File: src/rtl/wishbone_rr_arbiter_pkg.sv
// Shared types and helpers for the round-robin Wishbone arbiter
// and the priority pickers built on it.
package wb_arb_pkg;

    localparam int WB_ADR_W = 30;
    localparam int WB_DAT_W = 32;

    typedef struct packed {
        logic [WB_ADR_W-1:0]   adr;
        logic [WB_DAT_W-1:0]   dat_w;
        logic [WB_DAT_W/8-1:0] sel;
        logic                  we;
        logic [2:0]            cti;
        logic [1:0]            bte;
    } wb_req_t;

    typedef enum logic [1:0] {
        IDLE,
        BUSY,
        ABORT
    } arb_state_t;

    function automatic int idx_width(input int n);
        return (n > 1) ? $clog2(n) : 1;
    endfunction

endpackage

File: src/rtl/wishbone_rr_arbiter_if.sv
// Bundle of the per-master CPU-side ports and the shared SoC port.
// Master i occupies slice i of every packed per-master field.
interface wishbone_rr_arbiter_if #(
    parameter int NUM_MASTERS = 2,
    parameter int ADDR_W      = 30,
    parameter int DATA_W      = 32
);
    localparam int SEL_W = DATA_W / 8;

    logic [NUM_MASTERS*ADDR_W-1:0] m_adr;
    logic [NUM_MASTERS*DATA_W-1:0] m_dat_w;
    logic [NUM_MASTERS*SEL_W-1:0]  m_sel;
    logic [NUM_MASTERS-1:0]        m_cyc;
    logic [NUM_MASTERS-1:0]        m_stb;
    logic [NUM_MASTERS-1:0]        m_we;
    logic [NUM_MASTERS*3-1:0]      m_cti;
    logic [NUM_MASTERS*2-1:0]      m_bte;
    logic [DATA_W-1:0]             m_dat_r;
    logic [NUM_MASTERS-1:0]        m_ack;
    logic [NUM_MASTERS-1:0]        m_err;

    logic [ADDR_W-1:0] s_adr;
    logic [DATA_W-1:0] s_dat_w;
    logic [SEL_W-1:0]  s_sel;
    logic              s_we;
    logic [2:0]        s_cti;
    logic [1:0]        s_bte;
    logic              s_cyc;
    logic              s_stb;
    logic [DATA_W-1:0] s_dat_r;
    logic              s_ack;
    logic              s_err;

    modport master (
        output m_adr, m_dat_w, m_sel, m_cyc, m_stb, m_we, m_cti, m_bte,
        input  m_dat_r, m_ack, m_err
    );

    modport slave (
        input  s_adr, s_dat_w, s_sel, s_we, s_cti, s_bte, s_cyc, s_stb,
        output s_dat_r, s_ack, s_err
    );

    modport arbiter (
        input  m_adr, m_dat_w, m_sel, m_cyc, m_stb, m_we, m_cti, m_bte,
        output m_dat_r, m_ack, m_err,
        output s_adr, s_dat_w, s_sel, s_we, s_cti, s_bte, s_cyc, s_stb,
        input  s_dat_r, s_ack, s_err
    );

endinterface

File: src/rtl/wishbone_rr_arbiter_picker.sv
// Round-robin picker: first set request after last, wrapping modulo N.
// Purely combinational so other arbiters can share it.
module rr_priority_picker
    import wb_arb_pkg::*;
#(
    parameter int NUM_MASTERS = 2,
    localparam int IDX_W = idx_width(NUM_MASTERS)
) (
    input  logic [NUM_MASTERS-1:0] req,
    input  logic [IDX_W-1:0]       last,
    output logic                   valid,
    output logic [IDX_W-1:0]       idx
);

    logic [2*NUM_MASTERS-1:0] dbl;
    logic [2*NUM_MASTERS-1:0] shifted;
    logic [NUM_MASTERS-1:0]   rot;

    assign dbl = {req, req};

    // rot[k] is the request of master (last + 1 + k) mod N
    always_comb begin
        shifted = dbl >> (int'(last) + 1);
        rot     = shifted[NUM_MASTERS-1:0];
        valid   = |req;
        idx     = '0;
        for (int k = NUM_MASTERS - 1; k >= 0; k--) begin
            if (rot[k]) begin
                idx = IDX_W'((int'(last) + 1 + k) % NUM_MASTERS);
            end
        end
    end

endmodule

File: src/rtl/wishbone_rr_arbiter.sv
// N-to-1 round-robin Wishbone arbiter with cycle-locked grants
// and a per-transaction stall watchdog.
module wishbone_rr_arbiter
    import wb_arb_pkg::*;
#(
    parameter int NUM_MASTERS    = 2,
    parameter int ADDR_W         = 30,
    parameter int DATA_W         = 32,
    parameter int TIMEOUT_CYCLES = 1024
) (
    input  logic                                clk,
    input  logic                                rst,
    wishbone_rr_arbiter_if.arbiter              bus,
    output logic [idx_width(NUM_MASTERS)-1:0]   grant_idx,
    output logic                                busy
);

    localparam int IDX_W = idx_width(NUM_MASTERS);
    localparam int SEL_W = DATA_W / 8;
    localparam int WD_W  = (TIMEOUT_CYCLES > 0) ? $clog2(TIMEOUT_CYCLES + 1) : 1;
    localparam logic [WD_W-1:0] WD_LAST =
        WD_W'((TIMEOUT_CYCLES > 0) ? TIMEOUT_CYCLES - 1 : 0);

    arb_state_t             state;
    logic [IDX_W-1:0]       grant;
    logic [IDX_W-1:0]       last_grant;
    logic [WD_W-1:0]        wdog;
    logic [NUM_MASTERS-1:0] req;
    logic                   pick_valid;
    logic [IDX_W-1:0]       pick_idx;
    logic                   g_cyc;
    logic                   g_stb;
    logic                   fwd;
    logic                   stall;
    logic                   timeout;
    logic [NUM_MASTERS-1:0] ack_v;
    logic [NUM_MASTERS-1:0] err_v;

    assign req = bus.m_cyc & bus.m_stb;

    rr_priority_picker #(
        .NUM_MASTERS(NUM_MASTERS)
    ) u_picker (
        .req  (req),
        .last (last_grant),
        .valid(pick_valid),
        .idx  (pick_idx)
    );

    assign g_cyc = bus.m_cyc[grant];
    assign g_stb = bus.m_stb[grant];
    assign fwd   = (state == BUSY) && g_cyc;

    assign bus.s_cyc   = fwd;
    assign bus.s_stb   = fwd && g_stb;
    assign bus.s_adr   = bus.m_adr[int'(grant)*ADDR_W +: ADDR_W];
    assign bus.s_dat_w = bus.m_dat_w[int'(grant)*DATA_W +: DATA_W];
    assign bus.s_sel   = bus.m_sel[int'(grant)*SEL_W +: SEL_W];
    assign bus.s_we    = bus.m_we[grant];
    assign bus.s_cti   = bus.m_cti[int'(grant)*3 +: 3];
    assign bus.s_bte   = bus.m_bte[int'(grant)*2 +: 2];
    assign bus.m_dat_r = bus.s_dat_r;

    assign stall   = bus.s_stb && !bus.s_ack && !bus.s_err;
    assign timeout = (TIMEOUT_CYCLES != 0) && stall && (wdog == WD_LAST);

    // s_err dominates a simultaneous s_ack
    always_comb begin
        ack_v = '0;
        err_v = '0;
        if (fwd) begin
            ack_v[grant] = bus.s_ack && !bus.s_err;
            err_v[grant] = bus.s_err || timeout;
        end
    end

    assign bus.m_ack = ack_v;
    assign bus.m_err = err_v;
    assign grant_idx = grant;
    assign busy      = (state != IDLE);

    always_ff @(posedge clk or posedge rst) begin
        if (rst) begin
            state      <= IDLE;
            grant      <= '0;
            last_grant <= IDX_W'(NUM_MASTERS - 1);
            wdog       <= '0;
        end else begin
            unique case (state)
                IDLE: begin
                    wdog <= '0;
                    if (pick_valid) begin
                        grant      <= pick_idx;
                        last_grant <= pick_idx;
                        state      <= BUSY;
                    end
                end
                BUSY: begin
                    if (bus.s_ack || bus.s_err) begin
                        wdog <= '0;
                    end else if (stall) begin
                        wdog <= wdog + WD_W'(1);
                    end
                    if (!g_cyc) begin
                        state <= IDLE;
                    end else if (timeout) begin
                        state <= ABORT;
                    end
                end
                ABORT: begin
                    wdog <= '0;
                    if (!g_cyc) begin
                        state <= IDLE;
                    end
                end
                default: state <= IDLE;
            endcase
        end
    end

endmodule
File: src/flat_wrapper.sv
// flat-port wrapper written by rule: the top's interface ports become plain ports
module wishbone_rr_arbiter_flat import wb_arb_pkg::*;
#(
    parameter int NUM_MASTERS    = 2,
    parameter int ADDR_W         = 30,
    parameter int DATA_W         = 32,
    parameter int TIMEOUT_CYCLES = 1024
)
  (clk, rst, grant_idx, busy, bus_m_adr, bus_m_dat_w, bus_m_sel, bus_m_cyc, bus_m_stb, bus_m_we, bus_m_cti, bus_m_bte, bus_m_dat_r, bus_m_ack, bus_m_err, bus_s_adr, bus_s_dat_w, bus_s_sel, bus_s_we, bus_s_cti, bus_s_bte, bus_s_cyc, bus_s_stb, bus_s_dat_r, bus_s_ack, bus_s_err);
  wishbone_rr_arbiter_if #(.NUM_MASTERS(NUM_MASTERS), .ADDR_W(ADDR_W), .DATA_W(DATA_W)) bus_i ();
  input  logic clk;
  input  logic rst;
  output logic [idx_width(NUM_MASTERS)-1:0] grant_idx;
  output logic busy;
  input wire logic [$bits(bus_i.m_adr)-1:0] bus_m_adr;
  input wire logic [$bits(bus_i.m_dat_w)-1:0] bus_m_dat_w;
  input wire logic [$bits(bus_i.m_sel)-1:0] bus_m_sel;
  input wire logic [$bits(bus_i.m_cyc)-1:0] bus_m_cyc;
  input wire logic [$bits(bus_i.m_stb)-1:0] bus_m_stb;
  input wire logic [$bits(bus_i.m_we)-1:0] bus_m_we;
  input wire logic [$bits(bus_i.m_cti)-1:0] bus_m_cti;
  input wire logic [$bits(bus_i.m_bte)-1:0] bus_m_bte;
  output wire logic [$bits(bus_i.m_dat_r)-1:0] bus_m_dat_r;
  output wire logic [$bits(bus_i.m_ack)-1:0] bus_m_ack;
  output wire logic [$bits(bus_i.m_err)-1:0] bus_m_err;
  output wire logic [$bits(bus_i.s_adr)-1:0] bus_s_adr;
  output wire logic [$bits(bus_i.s_dat_w)-1:0] bus_s_dat_w;
  output wire logic [$bits(bus_i.s_sel)-1:0] bus_s_sel;
  output wire logic [$bits(bus_i.s_we)-1:0] bus_s_we;
  output wire logic [$bits(bus_i.s_cti)-1:0] bus_s_cti;
  output wire logic [$bits(bus_i.s_bte)-1:0] bus_s_bte;
  output wire logic [$bits(bus_i.s_cyc)-1:0] bus_s_cyc;
  output wire logic [$bits(bus_i.s_stb)-1:0] bus_s_stb;
  input wire logic [$bits(bus_i.s_dat_r)-1:0] bus_s_dat_r;
  input wire logic [$bits(bus_i.s_ack)-1:0] bus_s_ack;
  input wire logic [$bits(bus_i.s_err)-1:0] bus_s_err;
  assign bus_i.m_adr = bus_m_adr;
  assign bus_i.m_dat_w = bus_m_dat_w;
  assign bus_i.m_sel = bus_m_sel;
  assign bus_i.m_cyc = bus_m_cyc;
  assign bus_i.m_stb = bus_m_stb;
  assign bus_i.m_we = bus_m_we;
  assign bus_i.m_cti = bus_m_cti;
  assign bus_i.m_bte = bus_m_bte;
  assign bus_m_dat_r = bus_i.m_dat_r;
  assign bus_m_ack = bus_i.m_ack;
  assign bus_m_err = bus_i.m_err;
  assign bus_s_adr = bus_i.s_adr;
  assign bus_s_dat_w = bus_i.s_dat_w;
  assign bus_s_sel = bus_i.s_sel;
  assign bus_s_we = bus_i.s_we;
  assign bus_s_cti = bus_i.s_cti;
  assign bus_s_bte = bus_i.s_bte;
  assign bus_s_cyc = bus_i.s_cyc;
  assign bus_s_stb = bus_i.s_stb;
  assign bus_i.s_dat_r = bus_s_dat_r;
  assign bus_i.s_ack = bus_s_ack;
  assign bus_i.s_err = bus_s_err;
  wishbone_rr_arbiter #(.NUM_MASTERS(NUM_MASTERS), .ADDR_W(ADDR_W), .DATA_W(DATA_W), .TIMEOUT_CYCLES(TIMEOUT_CYCLES)) u_core (.clk(clk), .rst(rst), .bus(bus_i), .grant_idx(grant_idx), .busy(busy));
endmodule
File: config.mk
export PLATFORM = asap7
export DESIGN_NAME = wishbone_rr_arbiter_flat
export DESIGN_NICKNAME = d
export VERILOG_FILES = /design/src/rtl/wishbone_rr_arbiter_pkg.sv /design/src/rtl/wishbone_rr_arbiter_if.sv /design/src/rtl/wishbone_rr_arbiter_picker.sv /design/src/rtl/wishbone_rr_arbiter.sv /design/src/flat_wrapper.sv
export SDC_FILE = /design/constraint.sdc
export NUM_CORES = 1
export LEC_CHECK = 0
export BUFFER_PORTS_ARGS = -buffer_cell BUFx4_ASAP7_75t_R
export CAP_MARGIN = 20
export CORE_UTILIZATION = 32
export CORNER = TC
export CTS_CLUSTER_DIAMETER = 40
export DETAILED_ROUTE_END_ITERATION = 8
export PLACE_DENSITY = 0.87
export SLEW_MARGIN = 15
export SYNTH_ARGS = -nofsm -noshare
export SYNTH_HDL_FRONTEND = slang
export SYNTH_SLANG_ARGS = --single-unit
File: constraint.sdc
# times in ps, capacitances in fF
create_clock -name clk -period 250 [get_ports clk]
set_input_delay 0 -clock clk [delete_from_list [all_inputs] [get_ports clk]]
set_output_delay 0 -clock clk [all_outputs]
set_load 1 [all_outputs]
File: asap7_excerpts/config.mk
# From asap7/config.mk (excerpt)
# The design's config.mk overrides what is set with ?=.
export DONT_USE_CELLS          = *x1p*_ASAP7* *xp*_ASAP7*
export DONT_USE_CELLS          += SDF* ICG*
export MIN_ROUTING_LAYER       ?= M2
export MIN_CLK_ROUTING_LAYER   ?= M4
export MAX_ROUTING_LAYER       ?= M7
File: asap7_excerpts/tech.lef
# From asap7/lef/asap7_tech_1x_201209.lef (excerpt)
LAYER M2
  TYPE ROUTING ;
  DIRECTION HORIZONTAL ;
  WIDTH 0.018 ;
  PITCH 0.045 0.036 ;
END M2
LAYER M3
  TYPE ROUTING ;
  DIRECTION VERTICAL ;
  PITCH 0.036 ;
  WIDTH 0.018 ;
END M3
LAYER M4
  TYPE ROUTING ;
  DIRECTION HORIZONTAL ;
  PITCH 0.048 ;
  WIDTH 0.024 ;
END M4
LAYER M5
  TYPE ROUTING ;
  DIRECTION VERTICAL ;
  PITCH 0.048 ;
  WIDTH 0.024 ;
END M5
LAYER M6
  TYPE ROUTING ;
  DIRECTION HORIZONTAL ;
  PITCH 0.064 ;
  WIDTH 0.032 ;
END M6
LAYER M7
  TYPE ROUTING ;
  DIRECTION VERTICAL ;
  PITCH 0.064 ;
  WIDTH 0.032 ;
  TYPE ROUTING ;
  DIRECTION VERTICAL ;
END M7
# From asap7/lef/asap7sc7p5t_28_R_1x_220121a.lef (excerpt)
SITE asap7sc7p5t
  CLASS CORE ;
  SIZE 0.054 BY 0.270 ;
END asap7sc7p5t
File: asap7_excerpts/setRC.tcl
# From asap7/setRC.tcl (excerpt)
# kohm/um and fF/um, for estimates until the routed wires are extracted.
set_layer_rc -layer M2 -resistance 4.62311E-02 -capacitance 1.84542E-01
set_layer_rc -layer M3 -resistance 3.63251E-02 -capacitance 1.53955E-01
set_layer_rc -layer M4 -resistance 2.03083E-02 -capacitance 1.89434E-01
set_layer_rc -layer M5 -resistance 1.93005E-02 -capacitance 1.71593E-01
set_layer_rc -layer M6 -resistance 1.18619E-02 -capacitance 1.76146E-01
set_layer_rc -layer M7 -resistance 1.25311E-02 -capacitance 1.47030E-01
set_wire_rc -signal -resistance 3.23151E-02 -capacitance 1.73323E-01
set_wire_rc -clock -resistance 5.13971E-02 -capacitance 1.44549E-01
File: asap7_excerpts/cells.lib
/* Parts of the Liberty data used for synthesis and timing (excerpt, values as in the source). It
   holds, for a selection of cell families, the type with the most total area after synthesis (run
   1). It also covers part of the worst setup path after synthesis (run 1). Delay tables are given
   for some arcs of that path, cut to the rows and columns near its slews and loads. Units and
   nominal conditions, the same in each file, are given once. Everything else is left out. */
/* asap7/lib/NLDM/asap7sc7p5t_AO_RVT_TT_nldm_211120.lib.gz */
library (asap7sc7p5t_AO_RVT_TT_nldm_211120) {
  delay_model : table_lookup;
  capacitive_load_unit (1,ff);
  leakage_power_unit : "1pW";
  time_unit : "1ps";
  voltage_unit : "1V";
  nom_temperature : 25;
  nom_voltage : 0.7;
  operating_conditions (PVT_0P7V_25C) {
    process : 1;
    temperature : 25;
    voltage : 0.7;
  }
  lu_table_template (delay_template_7x7_x1) {
    variable_1 : input_net_transition;
    variable_2 : total_output_net_capacitance;
  }
  cell (AO21x1_ASAP7_75t_R) {
    area : 0.08748;
    leakage_power () {
      value : 121.333;
    }
    pin (Y) {
      direction : output;
      function : "(A1 * A2) + (B)";
      max_capacitance : 46.08;
      timing () {
        related_pin : "A2";
        timing_sense : positive_unate;
        timing_type : combinational;
        cell_rise (delay_template_7x7_x1) {
          index_1 ("20, 40, 80");
          index_2 ("0.72, 1.44, 2.88");
          values ( \
            "21.2231, 24.5057, 30.5382", \
            "25.2341, 28.6033, 34.7902", \
            "30.7877, 34.2057, 40.339" \
          );
        }
      }
    }
    pin (A1) {
      direction : input;
      capacitance : 0.556025;
      rise_capacitance : 0.556025;
      fall_capacitance : 0.547479;
    }
    pin (A2) {
      direction : input;
      capacitance : 0.57002;
      rise_capacitance : 0.57002;
      fall_capacitance : 0.56961;
    }
    pin (B) {
      direction : input;
      capacitance : 0.570737;
      rise_capacitance : 0.56451;
      fall_capacitance : 0.570737;
    }
  }
}
/* asap7/lib/NLDM/asap7sc7p5t_SEQ_RVT_TT_nldm_220123.lib */
library (asap7sc7p5t_SEQ_RVT_TT_nldm_220123) {
  lu_table_template (delay_template_7x7) {
    variable_1 : input_net_transition;
    variable_2 : total_output_net_capacitance;
  }
  cell (DFFASRHQNx1_ASAP7_75t_R) {
    area : 0.37908;
    leakage_power () {
      value : 288.555;
    }
    pin (QN) {
      direction : output;
      function : "IQN";
      max_capacitance : 46.08;
      timing () {
        related_pin : "CLK";
        timing_sense : non_unate;
        timing_type : rising_edge;
        cell_fall (delay_template_7x7) {
          index_1 ("5, 10");
          index_2 ("2.88, 5.76, 11.52");
          values ( \
            "67.2161, 80.6453, 102.26", \
            "68.9454, 82.3745, 103.994" \
          );
        }
      }
    }
    pin (CLK) {
      direction : input;
      capacitance : 0.462899;
      rise_capacitance : 0.462899;
      fall_capacitance : 0.461096;
    }
    pin (D) {
      direction : input;
      capacitance : 0.561679;
      rise_capacitance : 0.561679;
      fall_capacitance : 0.558755;
    }
    pin (RESETN) {
      direction : input;
      capacitance : 0.73979;
      rise_capacitance : 0.73979;
      fall_capacitance : 0.737324;
    }
    pin (SETN) {
      direction : input;
      capacitance : 1.07945;
      rise_capacitance : 1.07724;
      fall_capacitance : 1.07945;
    }
    ff (IQN,IQNN) {
      clear : "!SETN";
      clocked_on : "CLK";
      next_state : "!D";
      preset : "!RESETN";
    }
  }
}
/* asap7/lib/NLDM/asap7sc7p5t_SIMPLE_RVT_TT_nldm_211120.lib.gz */
library (asap7sc7p5t_SIMPLE_RVT_TT_nldm_211120) {
  lu_table_template (delay_template_7x7_x1) {
    variable_1 : input_net_transition;
    variable_2 : total_output_net_capacitance;
  }
  cell (AND2x2_ASAP7_75t_R) {
    area : 0.08748;
    leakage_power () {
      value : 149.786;
    }
    pin (Y) {
      direction : output;
      function : "(A * B)";
      max_capacitance : 92.16;
    }
    pin (A) {
      direction : input;
      capacitance : 0.483326;
      rise_capacitance : 0.483326;
      fall_capacitance : 0.470103;
    }
    pin (B) {
      direction : input;
      capacitance : 0.526322;
      rise_capacitance : 0.526025;
      fall_capacitance : 0.526322;
    }
  }
  cell (AND3x2_ASAP7_75t_R) {
    area : 0.10206;
    pin (Y) {
      direction : output;
      function : "(A * B * C)";
      max_capacitance : 92.16;
      timing () {
        related_pin : "C";
        timing_sense : positive_unate;
        timing_type : combinational;
        cell_rise (delay_template_7x7_x1) {
          index_1 ("10, 20, 40");
          index_2 ("1.44, 2.88");
          values ( \
            "29.4697, 33.7003", \
            "31.2282, 35.4503", \
            "34.4081, 38.6783" \
          );
        }
      }
    }
    pin (A) {
      direction : input;
      capacitance : 0.590458;
      rise_capacitance : 0.589166;
      fall_capacitance : 0.590458;
    }
    pin (B) {
      direction : input;
      capacitance : 0.550805;
      rise_capacitance : 0.550805;
      fall_capacitance : 0.539369;
    }
    pin (C) {
      direction : input;
      capacitance : 0.584114;
      rise_capacitance : 0.584114;
      fall_capacitance : 0.571866;
    }
  }
  cell (AND4x2_ASAP7_75t_R) {
    area : 0.11664;
    pin (Y) {
      direction : output;
      function : "(A * B * C * D)";
      max_capacitance : 92.16;
      timing () {
        related_pin : "D";
        timing_sense : positive_unate;
        timing_type : combinational;
        cell_rise (delay_template_7x7_x1) {
          index_1 ("5, 10, 20");
          index_2 ("2.88, 5.76");
          values ( \
            "40.578, 48.2422", \
            "41.5265, 49.1926", \
            "43.1163, 50.7862" \
          );
        }
      }
    }
    pin (A) {
      direction : input;
      capacitance : 0.594102;
      rise_capacitance : 0.593134;
      fall_capacitance : 0.594102;
    }
    pin (B) {
      direction : input;
      capacitance : 0.551155;
      rise_capacitance : 0.551155;
      fall_capacitance : 0.540222;
    }
    pin (C) {
      direction : input;
      capacitance : 0.548683;
      rise_capacitance : 0.548683;
      fall_capacitance : 0.536434;
    }
    pin (D) {
      direction : input;
      capacitance : 0.565816;
      rise_capacitance : 0.565816;
      fall_capacitance : 0.553128;
    }
  }
  cell (NOR2x1_ASAP7_75t_R) {
    area : 0.08748;
    pin (Y) {
      direction : output;
      function : "(!A * !B)";
      max_capacitance : 46.08;
      timing () {
        related_pin : "A";
        timing_sense : negative_unate;
        timing_type : combinational;
        cell_rise (delay_template_7x7_x1) {
          index_1 ("20, 40");
          index_2 ("0.72, 1.44, 2.88");
          values ( \
            "13.4771, 16.6966, 22.4117", \
            "16.7342, 20.6124, 27.3509" \
          );
        }
      }
    }
    pin (A) {
      direction : input;
      capacitance : 1.00136;
      rise_capacitance : 0.963743;
      fall_capacitance : 1.00136;
    }
    pin (B) {
      direction : input;
      capacitance : 1.01718;
      rise_capacitance : 1.01718;
      fall_capacitance : 1.01471;
    }
  }
  cell (OR4x1_ASAP7_75t_R) {
    area : 0.10206;
    pin (Y) {
      direction : output;
      function : "(A) + (B) + (C) + (D)";
      max_capacitance : 46.08;
      timing () {
        related_pin : "A";
        timing_sense : positive_unate;
        timing_type : combinational;
        cell_fall (delay_template_7x7_x1) {
          index_1 ("20, 40, 80");
          index_2 ("1.44, 2.88");
          values ( \
            "38.9533, 45.5377", \
            "44.657, 51.1899", \
            "53.5045, 60.4767" \
          );
        }
      }
    }
    pin (A) {
      direction : input;
      capacitance : 0.596175;
      rise_capacitance : 0.596175;
      fall_capacitance : 0.592498;
    }
    pin (B) {
      direction : input;
      capacitance : 0.551855;
      rise_capacitance : 0.541074;
      fall_capacitance : 0.551855;
    }
    pin (C) {
      direction : input;
      capacitance : 0.547777;
      rise_capacitance : 0.537029;
      fall_capacitance : 0.547777;
    }
    pin (D) {
      direction : input;
      capacitance : 0.567232;
      rise_capacitance : 0.554792;
      fall_capacitance : 0.567232;
    }
  }
}
**The excerpt's cells in the synthesized netlist (run 1)**

Cells by type:

| cell | number | area (um2) |
|---|---|---|
| AO21x1 | 82 | 7.173 |
| AND2x2 | 79 | 6.911 |
| DFFASRHQNx1 | 15 | 5.686 |
| NOR2x1 | 6 | 0.525 |
| AND3x2 | 3 | 0.306 |
| OR4x1 | 2 | 0.204 |
| AND4x2 | 1 | 0.117 |
| types not in the excerpt (23) | 105 | 9.010 |
| total | 293 | 29.933 |

**Worst setup path after synthesis (run 1), arc by arc**

OpenSTA, ideal clock, no wires.

- Path kind: register to register
- Launch clock arrival: 0.0 ps

Arcs:

| cell | arc | edges | input transition (ps) | fanout | output load (fF) | cell delay (ps) |
|---|---|---|---|---|---|---|
| DFFASRHQNx1 | CLK -> QN | rise -> fall | 0.0 | 5 | 3.74 | 69.5 |
| OR4x1 | A -> Y | fall -> fall | 43.6 | 4 | 2.63 | 50.9 |
| NOR2x1 | A -> Y | fall -> rise | 27.4 | 1 | 0.57 | 13.9 |
| AND4x2 | D -> Y | rise -> rise | 12.6 | 6 | 4.51 | 46.3 |
| AO21x1 | A2 -> Y | rise -> rise | 30.4 | 1 | 0.58 | 22.7 |
| AND3x2 | C -> Y | rise -> rise | 10.4 | 1 | 0.56 | 27.0 |

- Arrival time: 230.2 ps
- Data required time: 229.6 ps
- Path slack: -0.6 ps

==> results of run 1 <==
-- metal layers --
metal / up-vias / part of all wire / GRT usage
M7: - / 0 / 0
M6: 0 / 0.011 / 0.0136
M5: 28 / 0.086 / 0.0487
M4: 163 / 0.14 / 0.0508
M3: 354 / 0.43 / 0.215
M2: 1854 / 0.33 / 0.227
M1: 1411 / - / -
-- path summary, 6_finish.rpt --
check,start,endpoint,slack [ps],depth (start not counted)
worst max-delay path,u_core.grant_idx$_DFFE_PP0P_,bus_m_err[0],-33,6
worst min-delay path,bus_s_dat_r[8],bus_m_dat_r[8],0.02,0
worst max register to register,u_core.grant_idx$_DFFE_PP0P_,u_core.wdog[10]$_DFFE_PP0P_,-20,7
worst min register to register,u_core.last_grant$_DFFE_PP1P_,u_core.last_grant$_DFFE_PP1P_,60,1
max in group asynchronous,rst,u_core.last_grant$_DFFE_PP1P_,182,3
min in group asynchronous,rst,u_core.state[1]$_DFFE_PP0P_,7,3
-- power by group through the flow --
stage                     logic, mW  clock network, mW  registers, mW
after floorplan               0.458                  0         0.0634
after global placement        0.800                  0         0.0643
after detailed placement      0.806                  0         0.0648
after CTS                     0.902             0.0394         0.0633
after global routing           1.01             0.0417         0.0640
final                         0.969             0.0393         0.0634
-- critical path, delay by kind of cell (launching register included) --
kind | cells | cell delay, ps
AOI/OAI and AO/OA | 2 | 50
buffers and inverters | 2 | 40
DFF | 1 | 79
and+or+nand+nor | 2 | 68
-- flip-flops by register name (all words and copies together), names as in the netlist --
register	cells
u_core.last_grant	1
u_core.wdog	11
u_core.state	2
u_core.grant_idx	1
-- cells by family after synthesis --
group / synth area share
AOI/OAI and AO/OA: 0.297
DFF: 0.190
buffers and inverters: 0.143
other: 0.00146
and+or+nand+nor: 0.353
xor gates and xnor gates: 0.0161
-- per-stage QoR --
| step | total power, mW | hold WS (ps) |
|---|---|---|
| detailed placement | 0.871 | 0.0207 |
| finish | 1.07 | 0.0207 |
| floorplan | 0.521 | 10.0 |
| CTS | 1.00 | 0.0207 |
| global route | 1.11 | 0.0234 |
| global placement | 0.865 | 0.0207 |
-- cells in the final DEF, fill, tap and decap left out --
cell,count
AO21x1,82
XNOR2x2,3
NOR3x1,1
NAND2x1,5
BUFx4f,1
OR5x1,1
INVx1,8
BUFx10,1
AND4x1,2
AND2x4,1
OA211x2,1
BUFx8,1
BUFx4,227
BUFx12f,6
OR3x2,1
AOI211x1,1
TIEHIx1,15
NOR2x1,6
OR4x1,2
AOI21x1,3
DFFASRHQNx1,15
OA22x2,1
OR3x1,2
AND3x2,3
OR4x2,2
BUFx6f,7
BUFx16f,2
AND2x2,78
AND3x1,8
AO22x1,1
OA21x2,2
BUFx2,8
AND4x2,2
INVx2,2
OR2x2,2
OR2x4,1
BUFx3,22
OAI21x1,5
-- layout make-up --
class / count / area [sq um]
multi-input combinational: 216 / 20.0
tie: 15 / 0.656
inverter: 10 / 0.467
tap: 70 / 2.04
fill: 507 / 32.6
sequential: 15 / 5.69
timing repair buffer: 271 / 29.1
clock buffer: 4 / 0.292
-- repair_timing --
item / in CTS / in global routing
setup endpoints to repair: 79 / 86
hold endpoints to repair: 16 / 0
cloned: 3 / 4
setup buffers: 11 / 3
resized for setup: 32 / 16
hold buffers: 4 / 0
pin swaps: 37 / 11
==> summary.txt, run 1 <==
outcome -> complete, but fails checks
violated checks -> setup timing
All-Layer GR Usage -> 0.112
cell-internal power -> 0.700 mW
first-pass GRT wire length -> 1940 microns
max-cap violations -> 0
Synth top area share -> 0.240
Clock Skews -> 3.08 ps
Leakage -> 58.8 nW
Mapped Area -> 29.9 sq um
sequential fraction of the synthesis area -> 0.190
IO Port Bufs -> 231
CTS max path bufs -> 2
H-tree depth -> 1
most numerous cell in the Yosys netlist -> AO21x1
Die Ht -> 11.7 microns
peak supply drop -> 0.00674 V
M3 WL post-DR -> 594 microns
clk slew on worst S/H paths -> 27 ps
worst-margin pin slew -> 134 ps
most used flip-flop cell after synthesis -> DFFASRHQNx1
Antenna Nets Post-Route -> 0
Hold Path Class -> input port to output port
Synth cell types -> 30
Iter 0 DRT Violations -> 88
Clk pwr share -> 0.037
CTS Buf Count -> 3
M2 Wirelength -> 452 microns
period utilisation layout -> 1.13
CTS sink count -> 15
Switching Power -> 0.371 mW
CTS tree -> done
largest net degree at the start of global routing -> 37
die area -> 136 sq um
Worst EP required -> 250 ps
wire per inst -> 2.29 microns
pre-CTS setup slack -> -4.06 ps
share of cells above drive strength 1 -> 0.704
critical path class -> flop to output port
final setup violation count -> 88
Cell Pwr Density -> 18400 nW/um^2
routed vias/inst -> 6.34
ANT cells -> 0
Sum Neg Setup Slack -> -1697 ps
minimum clock period -> 283 ps
Clk Latency, worst-skew pair -> 44 ps
Post-DP Area -> 53.8 sq um
Comb power frac -> 0.904
routability cong. -> 0.556
max incr delay on CP -> 79 ps
Max Slew Vio Count -> 0
Worst path most repeated cell -> AO21x1
max_slew headroom -> 0.581
routed vias -> 3810
IO Pins -> 296
#FFs+latches synth -> 15
Fin. Hold Viols -> 0
Worst Setup End Kind -> output port
final WL -> 1380 microns
Final Non-Filler Cells -> 601
initial core utilization -> 0.330
width of the chip -> 11.7 microns
Switching Fraction -> 0.346
area growth from synthesis to layout -> 94.7%
Final Core Density -> 0.642
drt first pass iters -> 3
syn avg cell area -> 0.102 sq um
core area -> 90.8 sq um
Core Rows -> 35
M4 WL -> 196 microns
ordered cell list for the critical path -> INVx2, AO21x1, AND4x2, AO21x1, AND3x2, BUFx6f
Cell Count Post-Placement -> 573
CP max stage cell -> DFFASRHQNx1
RSZ-0062 raised after global routing -> yes
Critical Path Start Type -> flop
vias in the first global route -> 3672
Worst Slack Setup Final -> -32.6 ps
dominant cell type by area after synthesis -> AO21x1
Worst Path Arrival -> 283 ps
detailed-placement wirelength estimate -> 1080 microns
root buf cell -> BUFx2
Nets -> 716
part of the power in registers -> 0.059
Synth Instances -> 293
CP max FO -> 5
Congestion Overflow GR -> 0
yosys warns -> 1
Max Clock Freq -> 3.54 GHz
Synth top cells by count -> AO21x1 (82), AND2x2 (79), BUFx2 (49), DFFASRHQNx1 (15)
Synth area leaders -> AO21x1 (24%), AND2x2 (23%), DFFASRHQNx1 (19%)
DRC Markers -> 0
Synth async-reset ratio -> 1.00
final instance area -> 58.3 sq um
Power figures use the tool's default switching activity.
==> run 2: changes to the inputs <==
--- a/config.mk
+++ b/config.mk
@@ -11,6 +11,7 @@
 export CORNER = TC
 export CTS_CLUSTER_DIAMETER = 40
 export DETAILED_ROUTE_END_ITERATION = 8
+export MAX_ROUTING_LAYER = M5
 export PLACE_DENSITY = 0.87
 export SLEW_MARGIN = 15
 export SYNTH_ARGS = -nofsm -noshare
==> summary.txt, run 2 (synthesis results as in run 1) <==
routed vias -> 3743 (was 3810)
ANT cells -> 0 (unchanged)
All-Layer GR Usage -> 0.144 (was 0.112)
Hold Path Class -> input port to output port (unchanged)
Worst Slack Setup Final -> -28.7 ps (was -32.6 ps)
Worst Path Arrival -> 279 ps (was 283 ps)
Clk Latency, worst-skew pair -> 43 ps (was 44 ps)
CP max stage cell -> DFFASRHQNx1 (unchanged)
wire per inst -> 2.19 microns (was 2.29 microns)
H-tree depth -> 1 (unchanged)
core area -> 90.8 sq um (unchanged)
Leakage -> 55.3 nW (was 58.8 nW)
CTS Buf Count -> 3 (unchanged)
IO Pins -> 296 (unchanged)
RSZ-0062 raised after global routing -> yes (unchanged)
worst-margin pin slew -> 132 ps (was 134 ps)
Design Power -> 0.984 mW (was 1.07 mW)
max-cap violations -> 0 (unchanged)
Comb power frac -> 0.897 (was 0.904)
first-pass GRT wire length -> 1930 microns (was 1940 microns)
die area -> 136 sq um (unchanged)
Core Rows -> 35 (unchanged)
period utilisation layout -> 1.11 (was 1.13)
Fin. Hold Viols -> 0 (unchanged)
Switching Power -> 0.350 mW (was 0.371 mW)
outcome -> complete, but fails checks (unchanged)
routed vias/inst -> 6.32 (was 6.34)
width of the chip -> 11.7 microns (unchanged)
Switching Fraction -> 0.355 (was 0.346)
commonest cells after routing, fill and taps aside -> BUFx4 (220), AO21x1 (82), AND2x2 (79) (was BUFx4 (227), AO21x1 (82), AND2x2 (78))
detailed-placement wirelength estimate -> 1060 microns (was 1080 microns)
Critical Path Start Type -> flop (unchanged)
clk slew on worst S/H paths -> 27 ps (about the same)
routability cong. -> 0.592 (was 0.556)
CTS tree -> done (unchanged)
share of cells above drive strength 1 -> 0.697 (was 0.704)
Largest Register -> u_core.wdog (unchanged)
final setup violation count -> 78 (was 88)
most common cell after layout, fill and taps aside -> BUFx4 (unchanged)
max incr delay on CP -> 65 ps (was 79 ps)
Clk pwr share -> 0.039 (was 0.037)
peak supply drop -> 0.00626 V (was 0.00674 V)
part of the power in registers -> 0.064 (was 0.059)
minimum clock period -> 279 ps (was 283 ps)
violated checks -> setup timing (unchanged)
IO Port Bufs -> 231 (unchanged)
register area -> 5.69 sq um (unchanged)
Post-DP Area -> 53.8 sq um (unchanged)
Die Ht -> 11.7 microns (unchanged)
final WL -> 1300 microns (was 1380 microns)
biggest regs -> u_core.wdog x11, u_core.state x2 (unchanged)
drt first pass iters -> 2 (was 3)
cell-internal power -> 0.634 mW (was 0.700 mW)
Antenna Nets Post-Route -> 0 (unchanged)
area of the multi-input gates -> 19.9 sq um (was 20.0 sq um)
vias in the first global route -> 3703 (was 3672)
Clock Skews -> 3.11 ps (was 3.08 ps)
Worst EP required -> 250 ps (about the same)
CP max FO -> 2 (was 5)
max_slew headroom -> 0.588 (was 0.581)
Nets -> 707 (was 716)
area growth from synthesis to layout -> 88.2% (was 94.7%)
Fill cells -> 503 (was 507)
ordered cell list for the critical path -> OR4x2, NOR2x1, AND4x2, AO21x1, AND3x2, BUFx6f (was INVx2, AO21x1, AND4x2, AO21x1, AND3x2, BUFx6f)
max reg flops -> 11 (unchanged)
DRC Markers -> 0 (unchanged)
final instance area -> 56.3 sq um (was 58.3 sq um)
CTS max path bufs -> 2 (unchanged)
Worst Setup End Kind -> output port (unchanged)
CTS sink count -> 15 (unchanged)
initial core utilization -> 0.330 (unchanged)
Max Clock Freq -> 3.59 GHz (was 3.54 GHz)
Iter 0 DRT Violations -> 69 (was 88)
Cell Pwr Density -> 17500 nW/um^2 (was 18400 nW/um^2)
largest net degree at the start of global routing -> 71 (was 37)
Congestion Overflow GR -> 0 (unchanged)
Hold Slack -> 0.0207 ps (unchanged)
Max Slew Vio Count -> 0 (unchanged)
critical path class -> flop to output port (unchanged)
root buf cell -> BUFx2 (unchanged)
-- run 2: what timing repair did --
action,in CTS,in global routing
hold endpoints to repair,16,0
pin swaps,12,16
cloned,2,0
endpoints found under the setup margin,79,85
resized for setup,22,11
setup buffers,9,2
hold buffers,3,0
-- run 2: layout make-up --
cell class,count,area share
clock buffers,4,0.00518
repair buffers,262,0.484
well taps,70,0.0362
multi-input cells,216,0.354
flip-flops and latches,15,0.101
inverters,10,0.00828
tie cells,15,0.0116
-- run 2: through the flow --
stage	setup TNS, ps	instances	util	worst slack [ps]
3_3_place_gp	0	573	0.592	0.446
2_1_floorplan	0	307	-	0.0679
3_5_place_dp	-22.9	573	0.592	-4.85
5_1_grt	-1854	592	0.620	-35.1
4_1_cts	-761	590	0.615	-27.4
6_report	-1408	592	0.620	-28.7
-- run 2: final timing paths --
check,start,to,slack [ps],depth (start not counted)
max reg2reg,u_core.grant_idx$_DFFE_PP0P_,u_core.wdog[10]$_DFFE_PP0P_,-20,7
max in group asynchronous,rst,u_core.last_grant$_DFFE_PP1P_,182,3
max,u_core.wdog[6]$_DFFE_PP0P_,bus_m_err[0],-29,6
min reg2reg,u_core.last_grant$_DFFE_PP1P_,u_core.last_grant$_DFFE_PP1P_,59,1
min,bus_s_dat_r[8],bus_m_dat_r[8],0.02,0
min in group asynchronous,rst,u_core.state[1]$_DFFE_PP0P_,7,3
-- run 2: power by group through the flow --
stage / Sequential, mW / Combinational [mW] / Clock (mW)
final: 0.0626 / 0.882 / 0.0387
after floorplan: 0.0634 / 0.458 / 0
after detailed placement: 0.0648 / 0.807 / 0
after CTS: 0.0626 / 0.867 / 0.0384
after global placement: 0.0643 / 0.799 / 0
after global routing: 0.0632 / 0.920 / 0.0408
-- run 2: routing by layer --
| layer | wire, microns | part of all wire | up-vias | global-route usage |
|---|---|---|---|---|
| M3 | 546 | 0.42 | 333 | 0.211 |
| M1 | - | - | 1393 | - |
| M5 | 126 | 0.097 | 0 | 0.0478 |
| M4 | 215 | 0.17 | 192 | 0.0615 |
| M6 | 0 | 0 | 0 | - |
| M2 | 410 | 0.32 | 1825 | 0.221 |
| M7 | 0 | 0 | - | - |
-- run 2: worst max-delay path, delay by kind of cell (launching register included) --
kind / cells / cell delay (ps)
flip-flops: 1 / 65
AO/OA/AOI/OAI: 1 / 22
buffers and inverters: 1 / 16
AND/OR/NAND/NOR: 4 / 131
==> run 3: changes to the inputs <==
--- a/config.mk
+++ b/config.mk
@@ -5,6 +5,7 @@
 export SDC_FILE = /design/constraint.sdc
 export NUM_CORES = 1
 export LEC_CHECK = 0
+export ABC_AREA = 0
 export BUFFER_PORTS_ARGS = -buffer_cell BUFx4_ASAP7_75t_R
 export CAP_MARGIN = 20
 export CORE_UTILIZATION = 32
==> constraint.sdc (replaced) <==
# times in ps, capacitances in fF
create_clock -name clk -period 250 [get_ports clk]
set_input_delay 0 -clock clk [delete_from_list [all_inputs] [get_ports clk]]
set_output_delay 0 -clock clk [all_outputs]
set_load 5 [all_outputs]
==> summary.txt, run 3 (synthesis results as in run 1) <==
outcome -> complete, but fails checks (unchanged)
violated checks -> setup timing (unchanged)
H-tree depth -> 1 (unchanged)
critical path class -> flop to output port (unchanged)
Clk Latency, worst-skew pair -> 45 ps (was 43 ps)
worst r2r path cells -> 7 (unchanged)
routed vias -> 3980 (was 3743)
pre-CTS setup slack -> -6.30 ps (was -4.85 ps)
most common cell after layout, fill and taps aside -> BUFx4 (unchanged)
Largest Register -> u_core.wdog (unchanged)
CP max stage cell -> DFFASRHQNx1 (unchanged)
minimum clock period -> 288 ps (was 279 ps)
DRC Markers -> 0 (unchanged)
share of cells above drive strength 1 -> 0.706 (was 0.697)
Worst Slack Setup Final -> -38.1 ps (was -28.7 ps)
Worst path most repeated cell -> BUFx6f
CTS sink count -> 15 (unchanged)
width of the chip -> 11.7 microns (unchanged)
Iter 0 DRT Violations -> 47 (was 69)
root buf cell -> BUFx2 (unchanged)
worst-margin pin slew -> 137 ps (was 132 ps)
routed vias/inst -> 6.55 (was 6.32)
delay-heaviest family, CP -> buffers and inverters (was simple AND/OR/NAND/NOR gates)
CTS Buf Count -> 3 (unchanged)
ANT cells -> 0 (unchanged)
Worst Path Arrival -> 288 ps (was 279 ps)
area growth from synthesis to layout -> 126% (was 88.2%)
peak supply drop -> 0.0120 V (was 0.00626 V)
Worst Setup End Kind -> output port (unchanged)
Critical Path Start Type -> flop (unchanged)
biggest regs -> u_core.wdog x11, u_core.state x2 (unchanged)
core area -> 90.8 sq um (unchanged)
max reg flops -> 11 (unchanged)
Leakage -> 75.2 nW (was 55.3 nW)
max_slew headroom -> 0.573 (was 0.588)
Cell Count Post-Placement -> 573 (unchanged)
Congestion Overflow GR -> 0 (unchanged)
max incr delay on CP -> 74 ps (was 65 ps)
Antenna Nets Post-Route -> 0 (unchanged)
Max Slew Vio Count -> 0 (unchanged)
Nets -> 723 (was 707)
Fin. Hold Viols -> 0 (unchanged)
Hold Startpoint -> bus_s_dat_r[8] (unchanged)
period utilisation layout -> 1.15 (was 1.11)
Final Non-Filler Cells -> 608 (was 592)
routability cong. -> 0.616 (was 0.592)
ordered cell list for the critical path -> INVx2, BUFx6f, BUFx12f, AO21x1, BUFx6f (was OR4x2, NOR2x1, AND4x2, AO21x1, AND3x2, BUFx6f)
Final Core Density -> 0.746 (was 0.620)
Sum Neg Setup Slack -> -2223 ps (was -1408 ps)
final instance area -> 67.8 sq um (was 56.3 sq um)
detailed-placement wirelength estimate -> 1070 microns (was 1060 microns)
CP max FO -> 73 (was 2)
worst hold path stage count -> 0 (unchanged)
largest net degree at the start of global routing -> 74 (was 71)
final setup violation count -> 84 (was 78)
Hold Path Class -> input port to output port (unchanged)
Critical Path Source -> u_core.grant_idx$_DFFE_PP0P_ (was u_core.wdog[6]$_DFFE_PP0P_)
CTS max path bufs -> 2 (unchanged)
initial core utilization -> 0.330 (unchanged)
clk slew on worst S/H paths -> 29 ps (was 27 ps)
Cell Pwr Density -> 25000 nW/um^2 (was 17500 nW/um^2)
wire per inst -> 2.60 microns (was 2.19 microns)
All-Layer GR Usage -> 0.177 (was 0.144)
stages on the worst setup path -> 5 (was 6)
die area -> 136 sq um (unchanged)
CP Buf/Inv Count -> 4 (was 1)
Reg2Reg Launch Point -> u_core.grant_idx$_DFFE_PP0P_ (unchanged)
RSZ-0062 raised after global routing -> yes (unchanged)
max-cap violations -> 0 (unchanged)
Core Rows -> 35 (unchanged)
Hold Slack -> 0.102 ps (was 0.0207 ps)
IO Port Bufs -> 231 (unchanged)
Clock Skews -> 4.39 ps (was 3.11 ps)
commonest cells after routing, fill and taps aside -> BUFx4 (153), BUFx6f (91), AO21x1 (82) (was BUFx4 (220), AO21x1 (82), AND2x2 (79))
final WL -> 1580 microns (was 1300 microns)
first-pass GRT wire length -> 2310 microns (was 1930 microns)
CTS tree -> done (unchanged)
Worst EP required -> 250 ps (about the same)
IO Pins -> 296 (unchanged)
Max Clock Freq -> 3.47 GHz (was 3.59 GHz)
vias in the first global route -> 3907 (was 3703)
Post-DP Area -> 53.8 sq um (unchanged)
Design Power -> 1.69 mW (was 0.984 mW)
Die Ht -> 11.7 microns (unchanged)
drt first pass iters -> 3 (was 2)
[run 3: cell count changes in the layout (fill, tap and decap cells not counted), sizes merged]
cell / before / now
BUF: 266 / 282
[run 3: repair_timing]
item | 4_1_cts | 5_1_grt
endpoints found under the hold margin | 16 | 0
setup buffers | 12 | 2
cloned | 15 | 0
hold buffers | 4 | 0
setup endpoints to repair | 79 | 87
pin swaps | 77 | 17
gates resized for setup | 280 | 14
[run 3: path summary, 6_finish.rpt]
path                                                 end  slack (ps)
min in group asynchronous    u_core.state[1]$_DFFE_PP0P_           9
max in group asynchronous  u_core.last_grant$_DFFE_PP1P_         180
min reg2reg                u_core.last_grant$_DFFE_PP1P_          59
max                                         bus_s_cti[2]         -38
max reg2reg                  u_core.wdog[10]$_DFFE_PP0P_         -19
min                                       bus_m_dat_r[8]         0.1
[run 3: cell type report]
class	count	area (sq um)
clock buffer	4	0.423
fill	361	23.1
inverter	10	0.467
multi-input combinational	216	24.1
sequential	15	5.69
tap	70	2.04
tie	15	0.656
timing repair buffer	278	34.3
[run 3: power breakdown]
part	total [mW]	internal, mW	leakage [nW]	switching, mW
Combinational	1.58	0.880	72.5	0.696
Clock	0.0528	0.0290	0.512	0.0237
Sequential	0.0628	0.0554	2.20	0.00738
Total	1.69	0.964	75.2	0.727
[run 3: per-layer routing]
metal | vias to the layer above | track usage | wire [microns]
M7 | - | - | 0
M6 | 0 | - | 0
M5 | 0 | 0.0591 | 144
M4 | 188 | 0.0715 | 237
M3 | 381 | 0.272 | 713
M2 | 1986 | 0.263 | 487
M1 | 1425 | - | -
